File: src/rtl/seg_display_scanner_pkg.sv
// Shared types and glyph helpers for the multiplexed 7-segment display scanner.
// num_t carries a BCD significand, a fractional-digit count, sign and error flags.
package seg_display_scanner_pkg;

  localparam int unsigned NumDigits = 8;
  localparam int unsigned DigitW    = $clog2(NumDigits);
  localparam int unsigned ExpW      = DigitW + 1;
  localparam int unsigned NumSlots  = NumDigits + 1;
  localparam int unsigned SlotW     = $clog2(NumSlots);

  typedef struct packed {
    logic                      error;
    logic                      sign;
    logic [ExpW-1:0]           exponent;
    logic [NumDigits-1:0][3:0] significand;
  } num_t;

  localparam int unsigned NumBits = $bits(num_t);

  typedef struct packed {
    logic [6:0] segments;
    logic       dp;
  } glyph_t;

  localparam logic [6:0] SEG_MINUS = 7'b0000001;
  localparam logic [6:0] SEG_E     = 7'b1001111;

  // Segment order is a..g from bit 6 down to bit 0; non-decimal codes stay dark.
  function automatic logic [6:0] bcd2segments(logic [3:0] bcd);
    logic [6:0] seg;
    case (bcd)
      4'd0:    seg = 7'b1111110;
      4'd1:    seg = 7'b0110000;
      4'd2:    seg = 7'b1101101;
      4'd3:    seg = 7'b1111001;
      4'd4:    seg = 7'b0110011;
      4'd5:    seg = 7'b1011011;
      4'd6:    seg = 7'b1011111;
      4'd7:    seg = 7'b1110000;
      4'd8:    seg = 7'b1111111;
      4'd9:    seg = 7'b1111011;
      default: seg = 7'b0000000;
    endcase
    return seg;
  endfunction

  function automatic glyph_t num2glyph(num_t num, logic [SlotW-1:0] idx);
    glyph_t g;
    logic   any_nonzero;
    logic   nonzero_at_or_above;
    g           = '0;
    any_nonzero = |num.significand;
    if (idx == SlotW'(NumDigits)) begin
      if (num.error) begin
        g.segments = SEG_E;
      end else if (num.sign && any_nonzero) begin
        g.segments = SEG_MINUS;
      end
    end else if (!num.error) begin
      nonzero_at_or_above = 1'b0;
      for (int j = 0; j < NumDigits; j++) begin
        if (j >= int'(idx) && num.significand[j] != 4'd0) begin
          nonzero_at_or_above = 1'b1;
        end
      end
      // Slot 0 can never exceed the exponent, so it is never blanked.
      if (int'(idx) > int'(num.exponent) && !nonzero_at_or_above) begin
        g.segments = '0;
      end else begin
        g.segments = bcd2segments(num.significand[idx[DigitW-1:0]]);
      end
      g.dp = (int'(idx) == int'(num.exponent));
    end
    return g;
  endfunction

endpackage

File: src/rtl/seg_scan_timer.sv
// Slot/cycle counter for the display scan: slot index, per-slot blanking window
// and terminal-count pulses for the last cycle of a slot and of a frame.
module seg_scan_timer #(
  parameter int unsigned DigitCycles = 1000,
  parameter int unsigned NumSlots    = 9,
  parameter int unsigned BlankCycles = 1,
  localparam int unsigned CntW       = $clog2(DigitCycles),
  localparam int unsigned SlotW      = $clog2(NumSlots)
) (
  input  logic             clk_i,
  input  logic             rst_i,
  output logic [SlotW-1:0] slot_o,
  output logic             in_blank_o,
  output logic             slot_last_o,
  output logic             frame_last_o
);

  logic [CntW-1:0]  cnt_d, cnt_q;
  logic [SlotW-1:0] slot_d, slot_q;

  always_comb begin
    slot_last_o  = (cnt_q == CntW'(DigitCycles - 1));
    frame_last_o = slot_last_o && (slot_q == SlotW'(NumSlots - 1));
    in_blank_o   = (32'(cnt_q) < BlankCycles);
    slot_o       = slot_q;

    cnt_d  = slot_last_o ? '0 : cnt_q + 1'b1;
    slot_d = slot_q;
    if (slot_last_o) begin
      slot_d = frame_last_o ? '0 : slot_q + 1'b1;
    end
  end

  always_ff @(posedge clk_i) begin
    if (rst_i) begin
      cnt_q  <= '0;
      slot_q <= '0;
    end else begin
      cnt_q  <= cnt_d;
      slot_q <= slot_d;
    end
  end

endmodule

File: src/rtl/seg_display_scanner.sv
// Time-multiplexed 7-segment driver: NumDigits digit positions plus a sign/error
// position, double-buffered so a new value only appears at a frame boundary.
module seg_display_scanner
  import seg_display_scanner_pkg::*;
#(
  parameter int unsigned DigitCycles = 1000,
  parameter int unsigned BlankCycles = 1
) (
  input  logic                 clk_i,
  input  logic                 rst_i,
  input  logic [NumBits-1:0]   num_i,
  input  logic                 load_i,
  input  logic                 blank_i,
  output logic [6:0]           segments_o,
  output logic                 dp_o,
  output logic [NumDigits:0]   digit_en_o,
  output logic                 frame_done_o
);

  logic [SlotW-1:0] slot;
  logic             in_blank;
  logic             slot_last;
  logic             frame_last;

  seg_scan_timer #(
    .DigitCycles (DigitCycles),
    .NumSlots    (NumSlots),
    .BlankCycles (BlankCycles)
  ) u_timer (
    .clk_i        (clk_i),
    .rst_i        (rst_i),
    .slot_o       (slot),
    .in_blank_o   (in_blank),
    .slot_last_o  (slot_last),
    .frame_last_o (frame_last)
  );

  num_t   num_in;
  num_t   pending_d, pending_q;
  num_t   display_d, display_q;
  glyph_t glyph;

  logic [6:0]       segments_d, segments_q;
  logic             dp_d, dp_q;
  logic [NumDigits:0] digit_en_d, digit_en_q;
  logic             frame_done_d, frame_done_q;

  assign num_in = num_t'(num_i);
  assign glyph  = num2glyph(display_q, slot);

  always_comb begin
    pending_d = load_i ? num_in : pending_q;
    // A load on the wrap cycle goes straight into the new frame.
    display_d = frame_last ? pending_d : display_q;

    segments_d   = '0;
    dp_d         = 1'b0;
    digit_en_d   = '0;
    frame_done_d = slot_last && (slot == SlotW'(NumDigits));
    if (!blank_i && !in_blank) begin
      digit_en_d = NumSlots'(1) << slot;
      segments_d = glyph.segments;
      dp_d       = glyph.dp;
    end
  end

  always_ff @(posedge clk_i) begin
    if (rst_i) begin
      pending_q    <= '0;
      display_q    <= '0;
      segments_q   <= '0;
      dp_q         <= 1'b0;
      digit_en_q   <= '0;
      frame_done_q <= 1'b0;
    end else begin
      pending_q    <= pending_d;
      display_q    <= display_d;
      segments_q   <= segments_d;
      dp_q         <= dp_d;
      digit_en_q   <= digit_en_d;
      frame_done_q <= frame_done_d;
    end
  end

  assign segments_o   = segments_q;
  assign dp_o         = dp_q;
  assign digit_en_o   = digit_en_q;
  assign frame_done_o = frame_done_q;

endmodule

File: config.mk
export PLATFORM = asap7
export DESIGN_NAME = seg_display_scanner
export DESIGN_NICKNAME = d
export VERILOG_FILES = /design/src/rtl/seg_display_scanner_pkg.sv /design/src/rtl/seg_scan_timer.sv /design/src/rtl/seg_display_scanner.sv
export SDC_FILE = /design/constraint.sdc
export NUM_CORES = 1
export LEC_CHECK = 0
export ABC_CLOCK_PERIOD_IN_PS = 560
export BUFFER_PORTS_ARGS = -buffer_cell BUFx3_ASAP7_75t_R
export CAP_MARGIN = 20
export CORE_MARGIN = 2
export CORE_UTILIZATION = 45
export CORNER = WC
export DETAILED_ROUTE_END_ITERATION = 10
export GPL_TIMING_DRIVEN = 1
export PLACE_DENSITY = 0.65
export SYNTH_ARGS = -nofsm -noshare
export SYNTH_HDL_FRONTEND = slang
export SYNTH_HIERARCHICAL = 1
export SYNTH_MINIMUM_KEEP_SIZE = 0
export SYNTH_SLANG_ARGS = --single-unit
File: constraint.sdc
# times in ps, capacitances in fF
create_clock -name clk_i -period 560 [get_ports clk_i]
set_input_delay 56 -clock clk_i [delete_from_list [all_inputs] [get_ports clk_i]]
set_output_delay 56 -clock clk_i [all_outputs]
set_load 2 [all_outputs]
Yosys cells after proc, flatten, opt, wreduce, memory -nomap -nowiden
Memories as Yosys holds them, arrays and structs flattened.
Index checks and enable logic that the tools add are counted.

cells by class
  add/subtract/negate cells = 2
  magnitude comparators = 11
  eq/ne operators = 3
  shifts and indexed selects = 1
  mux-type cells = 19
  bitwise operators = 1
  reduce and logical (&&, ||, !) cells = 27

operators by type and width
  cell                   count
  $mux 38                1
  $reduce_bool 4->1      8
  $reduce_or 32->1       1
  $mux 7                 3
  $ge 3x4->1 const A     4
  $bmux 4 s3             1
  $logic_and 1x1->1      12
  $mux 1                 11
  $add 10x1->10 const B  1
  $eq 10x10->1 const B   1
  $lt 10x1->1 const B    1
  $shl 1x4->9 const A    1
  $ge 1x4->1 const A     2
  $ge 2x4->1 const A     2
  $mux 4                 2
  $mux 8                 1
  $add 4x1->4 const B    1
  $eq 4x4->1             1
  $eq 4x4->1 const B     1
  $gt 4x4->1             1
  $lt 3x4->1 const B     1
  $reduce_or 2->1        2
  $reduce_or 4->1        1
  $logic_not 1->1        3
  $not 1->1              1

word-level totals
  bits in registers = 108
  memory bits (read-only) = 112
  input port bits = 42
  output and inout port bits = 18
  logic and storage cells = 93
  memories kept = 1

memory list
  memory           words  width  read ports  clocked after Yosys merged registers in  wr ports  line                           RTL
  (no name shown)  16     7      1           0                                        0         seg_display_scanner_pkg.sv:31  case (bcd)

Depth between registers and ports, before layout
Gate-level depths: netlist of run 1.

  depth after elaboration = 17
  depth in mapped cells = 11
  depth with buffers taken out = 9

By module
Netlist of run 1, hierarchy kept.

by module, submodules not included
  module               instances  cells an instance  area an instance (um^2)  seq. area each (um^2)
  seg_display_scanner  1          542                66.893                   27.410
  seg_scan_timer       1          74                 9.914                    4.082

Worst setup path before layout of run 1
OpenSTA, ideal clock, no wires.

  kind = register to register
  start point = register u_timer.cnt_q[0]
  end point = register display_q[0] (netlist bit)
  setup time = 8.5 ps
  arrival time = 522.0 ps
  required time = 551.5 ps
  path slack = 29.5 ps
  cell stages (with the launch flop) = 10
  buffers on the path = 3
  clock period less this slack = 530.5 ps
  cell sequence = DFFHQNx1 -> OR3x2 -> NOR2x1 -> AND4x1 -> AND3x1 -> BUFx2 -> BUFx2 -> NAND2x1 -> OA211x2 -> BUFx2

between the ends
  longest elaborated chain between the ends = 2

ends and longest elaborated chain
  what                      line                       RTL
  start: declaration        seg_scan_timer.sv:18       logic [CntW-1:0] cnt_d, cnt_q;
  start signal: assignment  seg_scan_timer.sv:39       cnt_q <= cnt_d;
  $eq 10x10->1              seg_scan_timer.sv:22       slot_last_o = (cnt_q == CntW'(DigitCycles - 1));
  named net slot_last       seg_display_scanner.sv:22  logic slot_last;
  $logic_and 1x1->1         seg_scan_timer.sv:23       frame_last_o = slot_last_o && (slot_q == SlotW'(NumSlots - 1));
  named net frame_last      seg_display_scanner.sv:23  logic frame_last;
  end signal: assignment    seg_display_scanner.sv:77  display_q <= display_d;
  end: declaration          seg_display_scanner.sv:40  num_t display_d, display_q;

The timed path passes the listed nets, and every way through them passes these cells.
A chain may end at the register's enable or synchronous reset.

Final worst setup path of run 1
  start point = register u_timer.cnt_q[5]
  end point = register segments_q[3] (netlist: segments_o[3])

between the ends
  longest elaborated chain between the ends = 5

ends and longest elaborated chain
  what                       line                       RTL
  $lt 10x1->1                seg_scan_timer.sv:24       in_blank_o = (32'(cnt_q) < BlankCycles);
  named net in_blank         seg_display_scanner.sv:21  logic in_blank;
  $logic_not 1->1            seg_display_scanner.sv:60  if (!blank_i && !in_blank) begin
  $logic_and 1x1->1          seg_display_scanner.sv:60
  $not 1->1 (no line)        --
  $reduce_or 2->1 (no line)  --
  end signal: assignment     seg_display_scanner.sv:78  segments_q <= segments_d;
  end: declaration           seg_display_scanner.sv:43  logic [6:0] segments_d, segments_q;

The timed path passes the listed nets, and every way through them passes these cells.

==> metrics.md, run 1 <==
| Metric | Value |
|---|---|
| Util after Layout | `50.4%` |
| Max-cap violations | `0` |
| First-pass GRT wire length | `between 2000 and 2500 um` |
| Gate Count Post-Synth | `roughly 620` |
| Startpoint Class | `flip-flop` |
| Tot GR Track Use | `about 5.6%` |
| Commonest non-fill, non-tap cells in the layout | `108 x DFFHQNx1, 92 x NAND2x1, 72 x INVx1` |
| Post-synthesis adder-cell area fraction | `0%` |
| Final WS setup | `30.0 ps` |
| Hold path startpoint | `num_i[30]` |
| Wl on M2 | `between 500 and 600 um` |
| Ys Warns | `33` |
| Pwr per Cell Area | `3810 nW/um^2` |
| PostCTS Resize Cnt | `0` |
| # fillers | `around 860` |
| PortBufs | `59` |
| Main combinational cell family by area after synthesis | `simple AND/OR/NAND/NOR gates` |
| Flop2flop setup slack | `roughly 30 ps` |
| Peak supply drop | `around 0.0013 V` |
| Worst Skew | `slightly below 8 ps` |
| Hold path endpoint | `pending_q[30]$_SDFF_PP0_` |
| Unrepaired setup endpoints after global routing | `no` |
| CP Cell Sequence | `AND4x2 -> AND4x1 -> NOR3x1 -> AND2x2 -> OA211x2 -> OR3x1 -> OAI21x1 -> AO21x1 -> OAI22x1` |
| Hold_buf cts | `0` |
| # DRC | `0` |
| Crit path largest cell delay | `about 110 ps` |
| Initial Util | `about 47%` |
| Post-synthesis simple-gate area fraction | `about a quarter` |
| M3 WL post-DR | `approximately 590 um` |
| Avg Synthesized Cell Area | `~0.12 um^2` |
| Final setup viols | `0` |
| HP Class | `in2reg` |
| H-tree Lvls | `3` |
| P_leak | `between 1000 and 1500 nW` |
| Compound-gate portion of the synthesized area | `slightly above 20%` |
| M4 wire len | `about 110 um` |
| Slowest-stage cell, CP | `DFFHQNx1` |
| Post-Syn Area | `76.8 um^2` |
| R2r worst-path depth | `9` |
| Top-area cell type share of the netlist area | `just over 40%` |
| Post-route setup TNS | `0 ps` |
| Router iterations before antenna repair | `4` |
| Most common cell after layout, fill and taps aside | `DFFHQNx1` |
| Max Root-Sink Buffers | `2` |
| CP Max Fanout | `6` |
| Async SR Flop Fraction | `0%` |
| Status | `complete, no violations` |
| Grt ovf | `0` |
| Critical path class | `reg2reg` |
| Largest area contributor in the netlist | `DFFHQNx1` |
| Crit path time final | `roughly 530 ps` |
| Layout Nets | `683` |
| Final worst-path cycle share | `a little over nine tenths` |
| Pre-CTS setup slack | `approximately 38 ps` |
| Pins over their slew limit | `0` |
| WL/cell | `around 1.8 um` |
| Cts bufs inserted | `9` |
| Via density | `~6.6` |
| Hold path cells | `4` |
| CTS tree | `built` |
| Primary FF master, synth | `DFFHQNx1` |
| Slew headroom | `33.8%` |
| Core Box Area | `approximately 160 um^2` |
| GP Congestion | `between 0.5 and 0.6` |
| Synth cell types | `40` |
| # IOs | `60` |
| Critical Path RT | `roughly 650 ps` |
| Critical Path AT | `approximately 620 ps` |
| Routed vias | `slightly below 5,000` |
| Slew of the pin with the lowest slew margin | `~210 ps` |
| Detailed Route WL | `1340 um` |
| Antenna Violating Nets Remaining | `0` |
| R2r startpoint | `u_timer/cnt_q[5]$_SDFF_PP0_` |
| Clock Latency Late Sink | `slightly below 100 ps` |
| Rows | `between 40 and 50` |
| Die width | `17.1 um` |
| Clk root buf | `BUFx4` |
| Seq cells post-synth | `108` |
| Reg-to-Reg End | `segments_o[3]$_SDFF_PP0_` |
| Fmax | `between 1500 and 2000 MHz` |
| Largest net degree at the start of global routing | `between 50 and 60` |
| Die ar. | `just under 300 um^2` |
| Area delta synth->final | `7.94%` |
| Syn_nets | `658` |
| Clk slew on worst S/H paths | `approximately 43 ps` |
| Register area share after synthesis | `between 40% and 50%` |
| Crit path buf inv count | `0` |
| Vias in the first global route | `around 4,500` |
| Placed Instances | `about 700` |
| Xor and xnor fraction of the mapped netlist area | `less than 1%` |
| Antenna Cells | `0` |
| Share of cells above drive strength 1 | `36.4%` |
| Clock sinks | `108` |
| Final Instance Count excl. Fillers | `approximately 740` |
| CP delay by family, top | `simple AND/OR/NAND/NOR gates` |
| Worst setup EP type | `flip-flop` |
| Hold Fails Final Rpt | `0` |
| Dominant cells by area after synthesis | `DFFHQNx1 41%, NAND2x1 10%, OA211x2 6.8%` |
| DRT iter0 DRCs | `approximately 170` |
| Setup Fix Bufs, Post-CTS | `0` |
| Detailed Place HPWL | `1010 um` |
| Die Y | `17.1 um` |
[kinds of logic after synthesis]
family / Yosys count
compound gates: 141
xor+xnor: 4
buf+inv: 145
flops: 108
simple gates: 218
[stage by stage]
| step | cell area [um^2] | hold WS [ps] | power [W] |
|---|---|---|---|
| 6_report | 82.9 | 5.69 | 0.000316 |
| 5_1_grt | 82.9 | 0.0383 | 0.000326 |
| 4_1_cts | 82.0 | 1.19 | 0.000317 |
| 3_5_place_dp | 80.2 | 98.0 | 0.000225 |
| 3_3_place_gp | 80.2 | 98.3 | 0.000224 |
| 2_1_floorplan | 76.8 | 47.3 | 0.000216 |
[cell type report]
cell class | instances | area (um^2) | share of cell area (%)
Tap cell | 94 | 2.74 | 3.31
Clock inverter | 3 | 0.219 | 0.264
Clock buffer | 12 | 1.55 | 1.86
Multi-Input combinational cell | 363 | 36.3 | 43.8
Sequential cell | 108 | 31.5 | 38.0
Timing Repair Buffer | 86 | 7.39 | 8.92
Inverter | 73 | 3.21 | 3.87
[synth_stat cells (all sizes together) (9+ instances only)]
cell      n
NAND2    92
AND4     18
OAI21     9
AND2     20
NOR2     43
AO21     16
OA21     49
INV      73
AND3     19
BUF      72
DFFHQN  108
OA211    45
OR3      10
[routing by layer]
metal / track usage [%] / vias up / part of all wire, %
M6: 0 / 0 / 0
M3: 9.82 / 228 / 44
M2: 13.3 / 2579 / 44
M1: - / 2057 / -
M4: 2.06 / 43 / 8.2
M7: 0 / - / 0
M5: 2.16 / 2 / 3.9
[worst min-delay path, stage by stage]
cell	delay [ps]
BUFx3	21
NAND2x1	13
OA21x2	27
NOR2x1	12
[worst max-delay path by stage]
stage                           endpoint  cells past startpoint                            from  slack [ps]
3_3_place_gp    segments_o[1]$_SDFF_PP0_                      9  u_timer/slot_o[0]$_SDFFE_PP0P_          47
2_1_floorplan  display_q[0]$_SDFFE_PP0P_                      9     u_timer/cnt_q[0]$_SDFF_PP0_          30
3_5_place_dp    segments_o[1]$_SDFF_PP0_                      9  u_timer/slot_o[0]$_SDFFE_PP0P_          38
4_1_cts         segments_o[3]$_SDFF_PP0_                      9     u_timer/cnt_q[0]$_SDFF_PP0_          33
6_report        segments_o[3]$_SDFF_PP0_                      9     u_timer/cnt_q[5]$_SDFF_PP0_          30
5_1_grt         segments_o[1]$_SDFF_PP0_                      9  u_timer/slot_o[0]$_SDFFE_PP0P_          13
[sequential cells by signal (all words and copies together), names as in the netlist]
register,cells
digit_en_o,9
pending_q,38
u_timer/slot_o,4
segments_o,7
u_timer/cnt_q,10
display_q,38
frame_done_o,1
dp_o,1
[power by group]
part	switching, W	total [W]	internal [W]
Combinational	0.0000154	0.0000322	0.0000161
Sequential	0.00000168	0.000186	0.000184
Clock	0.0000556	0.0000981	0.0000424
Total	0.0000727	0.000316	0.000242
(Power assumes the default switching activity.)
==> run 2, diff against run 1 <==
--- a/config.mk
+++ b/config.mk
@@ -14,6 +14,7 @@
 export DETAILED_ROUTE_END_ITERATION = 10
 export GPL_TIMING_DRIVEN = 1
 export PLACE_DENSITY = 0.65
+export REMOVE_ABC_BUFFERS = 1
 export SYNTH_ARGS = -nofsm -noshare
 export SYNTH_HDL_FRONTEND = slang
 export SYNTH_HIERARCHICAL = 1
==> run 2 against run 1 <==
Via count is 1.9% lower. Routed wire length hardly changed. First-iteration DRC count is 4.0% lower. Non-clock buffer count is 1 lower. Total power is 6.9% higher. Global-route usage is 0.093 points higher. Sequential cell count stayed put. Maximum frequency is 2.3% higher. Combinational power hardly changed. Core utilization is 0.35 points higher. Die area stayed put. Clock power is 22% higher. Largest cell class unchanged.
==> metrics.md, run 2 (same netlist as run 1, synthesis figures left out) <==
| Metric | Value |
|---|---|
| Tot GR Track Use | `5.65% (+0.093 points)` |
| Hold path endpoint | `pending_q[13]$_SDFF_PP0_` |
| Via density | `6.52 (-1.9%)` |
| # fillers | `886 (+2.8%)` |
| Status | `complete, no violations` |
| Most common cell after layout, fill and taps aside | `DFFHQNx1` |
| Area of the multi-input gates | `36.3 um^2 (unchanged)` |
| # DRC | `0 (unchanged)` |
| Switch Pwr | `0.0000731 W (+0.66%)` |
| Slew headroom | `42.1% (+8.4 points)` |
| PortBufs | `59 (unchanged)` |
| Layout Nets | `682 (-0.15%)` |
| Routed vias | `4,818 (-1.9%)` |
| Slew of the pin with the lowest slew margin | `185 ps (-26.8 ps)` |
| Clk slew on worst S/H paths | `45 ps (about the same)` |
| Fmax | `1930 MHz (+2.3%)` |
| Max Root-Sink Buffers | `2 (unchanged)` |
| Tot Pwr | `0.000338 W (+6.9%)` |
| Critical Path AT | `608 ps (-11 ps)` |
| Die ar. | `291 um^2 (unchanged)` |
| Clock Latency Late Sink | `97 ps (about the same)` |
| Part of the power in registers | `54.9% (-3.9 points)` |
| DRT iter0 DRCs | `166 (-4.0%)` |
| Router iterations before antenna repair | `4 (unchanged)` |
| Hold Fails Final Rpt | `0 (unchanged)` |
| Internal | `0.000264 W (+8.9%)` |
| Clk root buf | `BUFx4` |
| Flop2flop setup slack | `42 ps (+12 ps)` |
| Clock sinks | `108 (unchanged)` |
| Area delta synth->final | `8.69%` |
| Hold path cells | `4 (unchanged)` |
| Core Box Area | `164 um^2 (unchanged)` |
| Post-route setup TNS | `0 ps (unchanged)` |
| Pins over their slew limit | `0 (unchanged)` |
| Unrepaired setup endpoints after global routing | `no` |
| Crit path time final | `518 ps (-12.0 ps)` |
| Reg area | `31.5 um^2 (unchanged)` |
| CP Max Fanout | `6 (unchanged)` |
| Cts bufs inserted | `9 (unchanged)` |
| Critical Path RT | `650 ps (about the same)` |
| Regs by FF count | `display_q: 38 flops, pending_q: 38 flops, u_timer/cnt_q: 10 flops` |
| Grt ovf | `0 (unchanged)` |
| HP Class | `in2reg` |
| WL/cell | `1.81 um (about the same)` |
| Commonest non-fill, non-tap cells in the layout | `108 x DFFHQNx1, 92 x NAND2x1, 71 x INVx1` |
| # IOs | `60 (unchanged)` |
| Logic pwr share | `9.5% (-0.7 points)` |
| Detailed Place HPWL | `1020 um (+1.1%)` |
| Pwr per Cell Area | `4050 nW/um^2 (+6.2%)` |
| Die Y | `17.1 um (unchanged)` |
| Crit path buf inv count | `0 (unchanged)` |
| P_leak | `1140 nW (+1.5%)` |
| CP Cell Sequence | `AND4x2 -> AND4x1 -> NOR3x1 -> AND2x2 -> OA211x2 -> OR3x1 -> OAI21x1 -> AO21x1 -> OAI22x1` |
| R2r worst-path depth | `9 (unchanged)` |
| CTS tree | `built` |
| Rows | `47 (unchanged)` |
| Largest net degree at the start of global routing | `49 (-5.8%)` |
| Antenna Violating Nets Remaining | `0 (unchanged)` |
| Worst setup EP type | `flip-flop` |
| PostCTS Resize Cnt | `0 (unchanged)` |
| Hold path startpoint | `num_i[13]` |
| Worst Skew | `7.77 ps (-0.0732 ps)` |
| Vias in the first global route | `4,570 (+2.7%)` |
| Detailed Route WL | `1340 um (about the same)` |
| Final worst-path cycle share | `92.5% (-2.1 points)` |
| Hold slack | `6.20 ps (+0.515 ps)` |
| Critical path class | `reg2reg` |
| Slowest-stage cell, CP | `DFFHQNx1` |
| Peak supply drop | `0.00126 V (-3.1%)` |
| Die width | `17.1 um (unchanged)` |
| CP delay by family, top | `simple AND/OR/NAND/NOR gates` |
| Startpoint Class | `flip-flop` |
| R2r startpoint | `u_timer/cnt_q[5]$_SDFF_PP0_` |
| GP Congestion | `0.544 (-6.2%)` |
| Cell depth of the worst setup path | `9 (unchanged)` |
| First-pass GRT wire length | `2160 um (+1.3%)` |
| Clock share of power | `35.5% (+4.5 points)` |
| Sw Share | `21.6% (-1.4 points)` |
| H-tree Lvls | `3 (unchanged)` |
| Final setup viols | `0 (unchanged)` |
| Initial Util | `46.7% (unchanged)` |
| Share of cells above drive strength 1 | `36.6% (+0.16 points)` |
| Antenna Cells | `0 (unchanged)` |
| Reg-to-Reg End | `segments_o[3]$_SDFF_PP0_` |
| Max-cap violations | `0 (unchanged)` |
| Crit path largest cell delay | `111 ps (about the same)` |
## run 2: cell count changes in the layout (fill, tap and decap cells not counted)
cell,delta
BUFx3,+3
INVx2,+1
BUFx2,-4
BUFx10,+4
INVx1,-1
INVx3,-3
## run 2: power by group through the flow
stage / clock (W) / combinational (W) / sequential, W
after global routing: 0.000126 / 0.0000339 / 0.000186
final: 0.000120 / 0.0000323 / 0.000186
after global placement: 0 / 0.0000314 / 0.000193
after floorplan: 0 / 0.0000181 / 0.000193
after detailed placement: 0 / 0.0000317 / 0.000193
after CTS: 0.000121 / 0.0000319 / 0.000186
## run 2: worst max-delay path by stage
stage / startpoint / to / slack (ps)
2_1_floorplan: u_timer/cnt_q[0]$_SDFF_PP0_ / display_q[0]$_SDFFE_PP0P_ / -225
6_report: u_timer/cnt_q[5]$_SDFF_PP0_ / segments_o[3]$_SDFF_PP0_ / 42
4_1_cts: u_timer/cnt_q[5]$_SDFF_PP0_ / segments_o[3]$_SDFF_PP0_ / 44
5_1_grt: u_timer/slot_o[0]$_SDFFE_PP0P_ / segments_o[6]$_SDFF_PP0_ / 25
3_5_place_dp: u_timer/slot_o[0]$_SDFFE_PP0P_ / segments_o[1]$_SDFF_PP0_ / 53
3_3_place_gp: u_timer/slot_o[0]$_SDFFE_PP0P_ / segments_o[1]$_SDFF_PP0_ / 61
## run 2: area by class of cell
type | count | share of cell area (%)
multi-input cells | 363 | 43.5
flip-flops and latches | 108 | 37.7
repair buffers | 85 | 8.82
inverters | 73 | 3.86
well taps | 94 | 3.28
clock buffers | 16 | 2.83
## run 2: routing by layer
metal  wire (um)  track usage (%)  vias to the layer above  share of wire, %
M7             0                0                        -                 0
M6             0                0                        0                 0
M5            62             2.39                        0               4.6
M4            85             1.82                       45               6.4
M3           595             10.3                      162                45
M2           593             13.1                     2555                44
M1             -                -                     2056                 -
## run 2: per-stage QoR
stage | instance area [um^2] | std cells | util (%) | setup WS, ps
after floorplan | 71.0 | 544 | - | -225
after global placement | 80.5 | 715 | 49.0 | 60.8
after detailed placement | 80.5 | 715 | 49.0 | 52.5
after CTS | 83.0 | 732 | 50.5 | 43.6
after global routing | 83.5 | 739 | 50.8 | 25.2
final | 83.5 | 739 | 50.8 | 42.0
## run 2: worst reg2reg max path, stage by stage, from the launching register on
cell      delay (ps)
DFFHQNx1         111
AND4x2            60
AND4x1            59
NOR3x1            35
AND2x2            43
OA211x2           56
OR3x1             63
OAI21x1           21
AO21x1            41
OAI22x1           21
## run 2: what timing repair did
action / 4_1_cts / 5_1_grt
hold buffers: 1 / 7
endpoints found under the hold margin: 7 / 7
setup buffers: 0 / 0
==> run 3, diff against run 2 <==
--- a/config.mk
+++ b/config.mk
@@ -5,6 +5,7 @@
 export SDC_FILE = /design/constraint.sdc
 export NUM_CORES = 1
 export LEC_CHECK = 0
+export ABC_AREA = 1
 export ABC_CLOCK_PERIOD_IN_PS = 560
 export BUFFER_PORTS_ARGS = -buffer_cell BUFx3_ASAP7_75t_R
 export CAP_MARGIN = 20
==> run 3 against run 2 <==
First-iteration DRC count fell by 30%. Core utilization fell by 0.54 points. Total power fell by 9.6%. Setup slack improved by 22 ps. Maximum frequency rose by 4.4%.
==> metrics.md, run 3 <==
| Metric | Value |
|---|---|
| Status | `complete, no violations` |
| Regs by FF count | `display_q: 38 flops, pending_q: 38 flops, u_timer/cnt_q: 10 flops` |
| Final worst-path cycle share | `88.6% (-3.9 points)` |
| Slowest-stage cell, CP | `DFFHQNx1` |
| Setup Fix Bufs, Post-CTS | `0 (unchanged)` |
| Leading cell types by count after synthesis | `108 x DFFHQNx1, 75 x AOI21x1, 74 x NAND2x1, 73 x INVx1, 71 x NOR2x1` |
| Most common cell after layout, fill and taps aside | `DFFHQNx1` |
| Commonest non-fill, non-tap cells in the layout | `108 x DFFHQNx1, 75 x AOI21x1, 74 x NAND2x1` |
| First-pass GRT wire length | `2320 um (+7.6%)` |
| Antenna Cells | `0 (unchanged)` |
| Cell depth of the worst setup path | `9 (unchanged)` |
| Unrepaired setup endpoints after global routing | `no` |
| Clk slew on worst S/H paths | `43 ps (about the same)` |
| Max-cap violations | `0 (unchanged)` |
| Crit path time final | `496 ps (-21.9 ps)` |
| Initial Util | `46.4% (-0.26 points)` |
| Critical path class | `reg2reg` |
| Reg-to-Reg End | `segments_o[1]$_SDFF_PP0_` |
| CP delay by family, top | `simple AND/OR/NAND/NOR gates` |
| Final WS setup | `63.9 ps (+21.9 ps)` |
| R2r worst-path depth | `9 (unchanged)` |
| Vias in the first global route | `4,943 (+8.2%)` |
| Critical Path AT | `570 ps (-38 ps)` |
| CP Capture Point | `segments_o[1]$_SDFF_PP0_` |
| Via density | `6.42 (-1.5%)` |
| Router iterations before antenna repair | `4 (unchanged)` |
| Pwr per Cell Area | `3420 nW/um^2 (-15%)` |
| # DRC | `0 (unchanged)` |
| Startpoint Class | `flip-flop` |
| Most used cell, CP | `INVx1` |
| Post-place instance area | `87.7 um^2 (+8.9%)` |
| H-tree Lvls | `3 (unchanged)` |
| Post-Syn Area | `82.6 um^2 (+7.6%)` |
| Slew of the pin with the lowest slew margin | `186 ps (+0.947 ps)` |
| Crit path buf inv count | `2 (+2)` |
| Critical Path RT | `634 ps (-16 ps)` |
| Die Y | `17.5 um (+2.8%)` |
| Die width | `17.5 um (+2.8%)` |
| Largest net degree at the start of global routing | `59 (+20%)` |
| Detailed Route WL | `1390 um (+4.1%)` |
| # IOs | `60 (unchanged)` |
| GP Congestion | `0.557 (+2.4%)` |
| Synth cell types | `35 (-13%)` |
| Ys Warns | `33 (unchanged)` |
| HP Class | `in2reg` |
| Primary FF master, synth | `DFFHQNx1` |
| P_leak | `1160 nW (+2.2%)` |
| CP Cell Sequence | `INVx1 -> OR4x1 -> NOR2x1 -> OR3x1 -> INVx1 -> NAND2x1 -> AOI21x1 -> NAND2x2 -> OAI21x1` |
| Top-area cell type share of the netlist area | `38.1% (-2.9 points)` |
| Tot GR Track Use | `5.70% (+0.046 points)` |
| Clk root buf | `BUFx4` |
| Detailed Place HPWL | `1070 um (+4.8%)` |
| Slew headroom | `41.8% (-0.30 points)` |
| Avg Synthesized Cell Area | `0.128 um^2 (+2.6%)` |
| Fmax | `2020 MHz (+4.4%)` |
| R2r startpoint | `u_timer/cnt_q[5]$_SDFF_PP0_` |
| Die ar. | `308 um^2 (+5.8%)` |
| Peak supply drop | `0.00109 V (-13%)` |
| Share of cells above drive strength 1 | `26.4% (-10 points)` |
| Rows | `49 (+4.3%)` |
| Worst Skew | `6.64 ps (-1.14 ps)` |
| Seq cells post-synth | `108 (unchanged)` |
| Hold Fails Final Rpt | `0 (unchanged)` |
| Pins over their slew limit | `0 (unchanged)` |
| Largest area contributor in the netlist | `DFFHQNx1` |
| Cts bufs inserted | `9 (unchanged)` |
| Max Root-Sink Buffers | `2 (unchanged)` |
| Crit path launch | `u_timer/cnt_q[5]$_SDFF_PP0_` |
| Post-route setup TNS | `0 ps (unchanged)` |
| Crit path largest cell delay | `125 ps (+14 ps)` |
| CP Max Fanout | `9 (+3)` |
| Clock Latency Late Sink | `97 ps (about the same)` |
| Layout Nets | `731 (+7.2%)` |
| WL/cell | `1.76 um (-2.7%)` |
| Final setup viols | `0 (unchanged)` |
| Dominant cells by area after synthesis | `DFFHQNx1 38%, AOI21x1 11%, NAND2x1 7.8%` |
| Clock sinks | `108 (unchanged)` |
| Routed vias | `5,078 (+5.4%)` |
| DRT iter0 DRCs | `117 (-30%)` |
| Count leader, synth | `DFFHQNx1` |
| Pre-CTS setup slack | `70.0 ps (+17.5 ps)` |
| Async SR Flop Fraction | `0% (unchanged)` |
| CTS tree | `built` |
| Hold slack | `7.86 ps (+1.66 ps)` |
| Register area share after synthesis | `38.1% (-2.9 points)` |
| Antenna Violating Nets Remaining | `0 (unchanged)` |
| Gate Count Post-Synth | `646 (+4.9%)` |
| Post-route design area | `89.3 um^2 (+7.0%)` |
| Flop2flop setup slack | `64 ps (+22 ps)` |
| PortBufs | `59 (unchanged)` |
| Area delta synth->final | `8.15%` |
| Grt ovf | `0 (unchanged)` |
| Worst setup EP type | `flip-flop` |
| Core Box Area | `178 um^2 (+8.2%)` |
run 3: report_power, final:
part | leakage (nW) | switching [W] | total (W) | internal, W
Combinational | 856 | 0.0000157 | 0.0000309 | 0.0000144
Sequential | 282 | 0.00000149 | 0.000185 | 0.000184
Clock | 24.9 | 0.0000536 | 0.0000893 | 0.0000357
run 3: layer usage:
| layer | track usage [%] | up-vias | wire (um) |
|---|---|---|---|
| M6 | 0 | 0 | 0 |
| M7 | 0 | - | 0 |
| M1 | - | 2153 | - |
| M5 | 1.70 | 0 | 43 |
| M2 | 13.7 | 2729 | 632 |
| M4 | 2.06 | 37 | 85 |
| M3 | 10.4 | 159 | 630 |
run 3: how the worst min path moves through the flow:
stage / startpoint / endpoint / depth (start not counted)
after detailed placement: pending_q[8]$_SDFF_PP0_ / display_q[8]$_SDFFE_PP0P_ / 2
after floorplan: rst_i / u_timer/slot_o[1]$_SDFFE_PP0P_ / 1
after CTS: num_i[21] / display_q[21]$_SDFFE_PP0P_ / 4
after global placement: display_q[36]$_SDFFE_PP0P_ / display_q[36]$_SDFFE_PP0P_ / 2
final: num_i[16] / pending_q[16]$_SDFF_PP0_ / 4
after global routing: num_i[4] / display_q[4]$_SDFFE_PP0P_ / 4
run 3: metrics by stage:
| stage | utilization [%] | cells | total power, W |
|---|---|---|---|
| after floorplan | - | 608 | 0.000210 |
| after global placement | 49.3 | 775 | 0.000224 |
| after detailed placement | 49.3 | 775 | 0.000224 |
| after CTS | 50.2 | 790 | 0.000308 |
| after global routing | 50.2 | 791 | 0.000314 |
| final | 50.2 | 791 | 0.000306 |
run 3: cell type report:
cell class              count  area [um^2]
fillers                   946         88.5
well taps                  98         2.86
inverters                  79         3.70
clock buffers              14         1.46
repair buffers             70         6.23
flip-flops and latches    108         31.5
multi-input cells         421         43.5
clock inverters             1       0.0729
run 3: cell families (layout without fill, tap and decap cells):
kind of cell | Yosys count | after routing | share of synthesized area, %
flip-flops | 108 | 108 | 38.1
AND/OR/NAND/NOR | 221 | 221 | 26.3
XOR/XNOR | 5 | 5 | 0.971
AO/OA/AOI/OAI | 195 | 195 | 25.5
buffers and inverters | 117 | 164 | 9.18
run 3: repair_timing:
| item | 4_1_cts | 5_1_grt |
|---|---|---|
| endpoints found under the hold margin | 0 | 1 |
| hold buffers | 0 | 1 |
| gates resized for setup | 0 | 0 |
run 3: worst min-delay path, stage by stage:
cell,delay [ps]
BUFx3,21
NAND2x1,12
OA21x2,29
NOR2x1,14
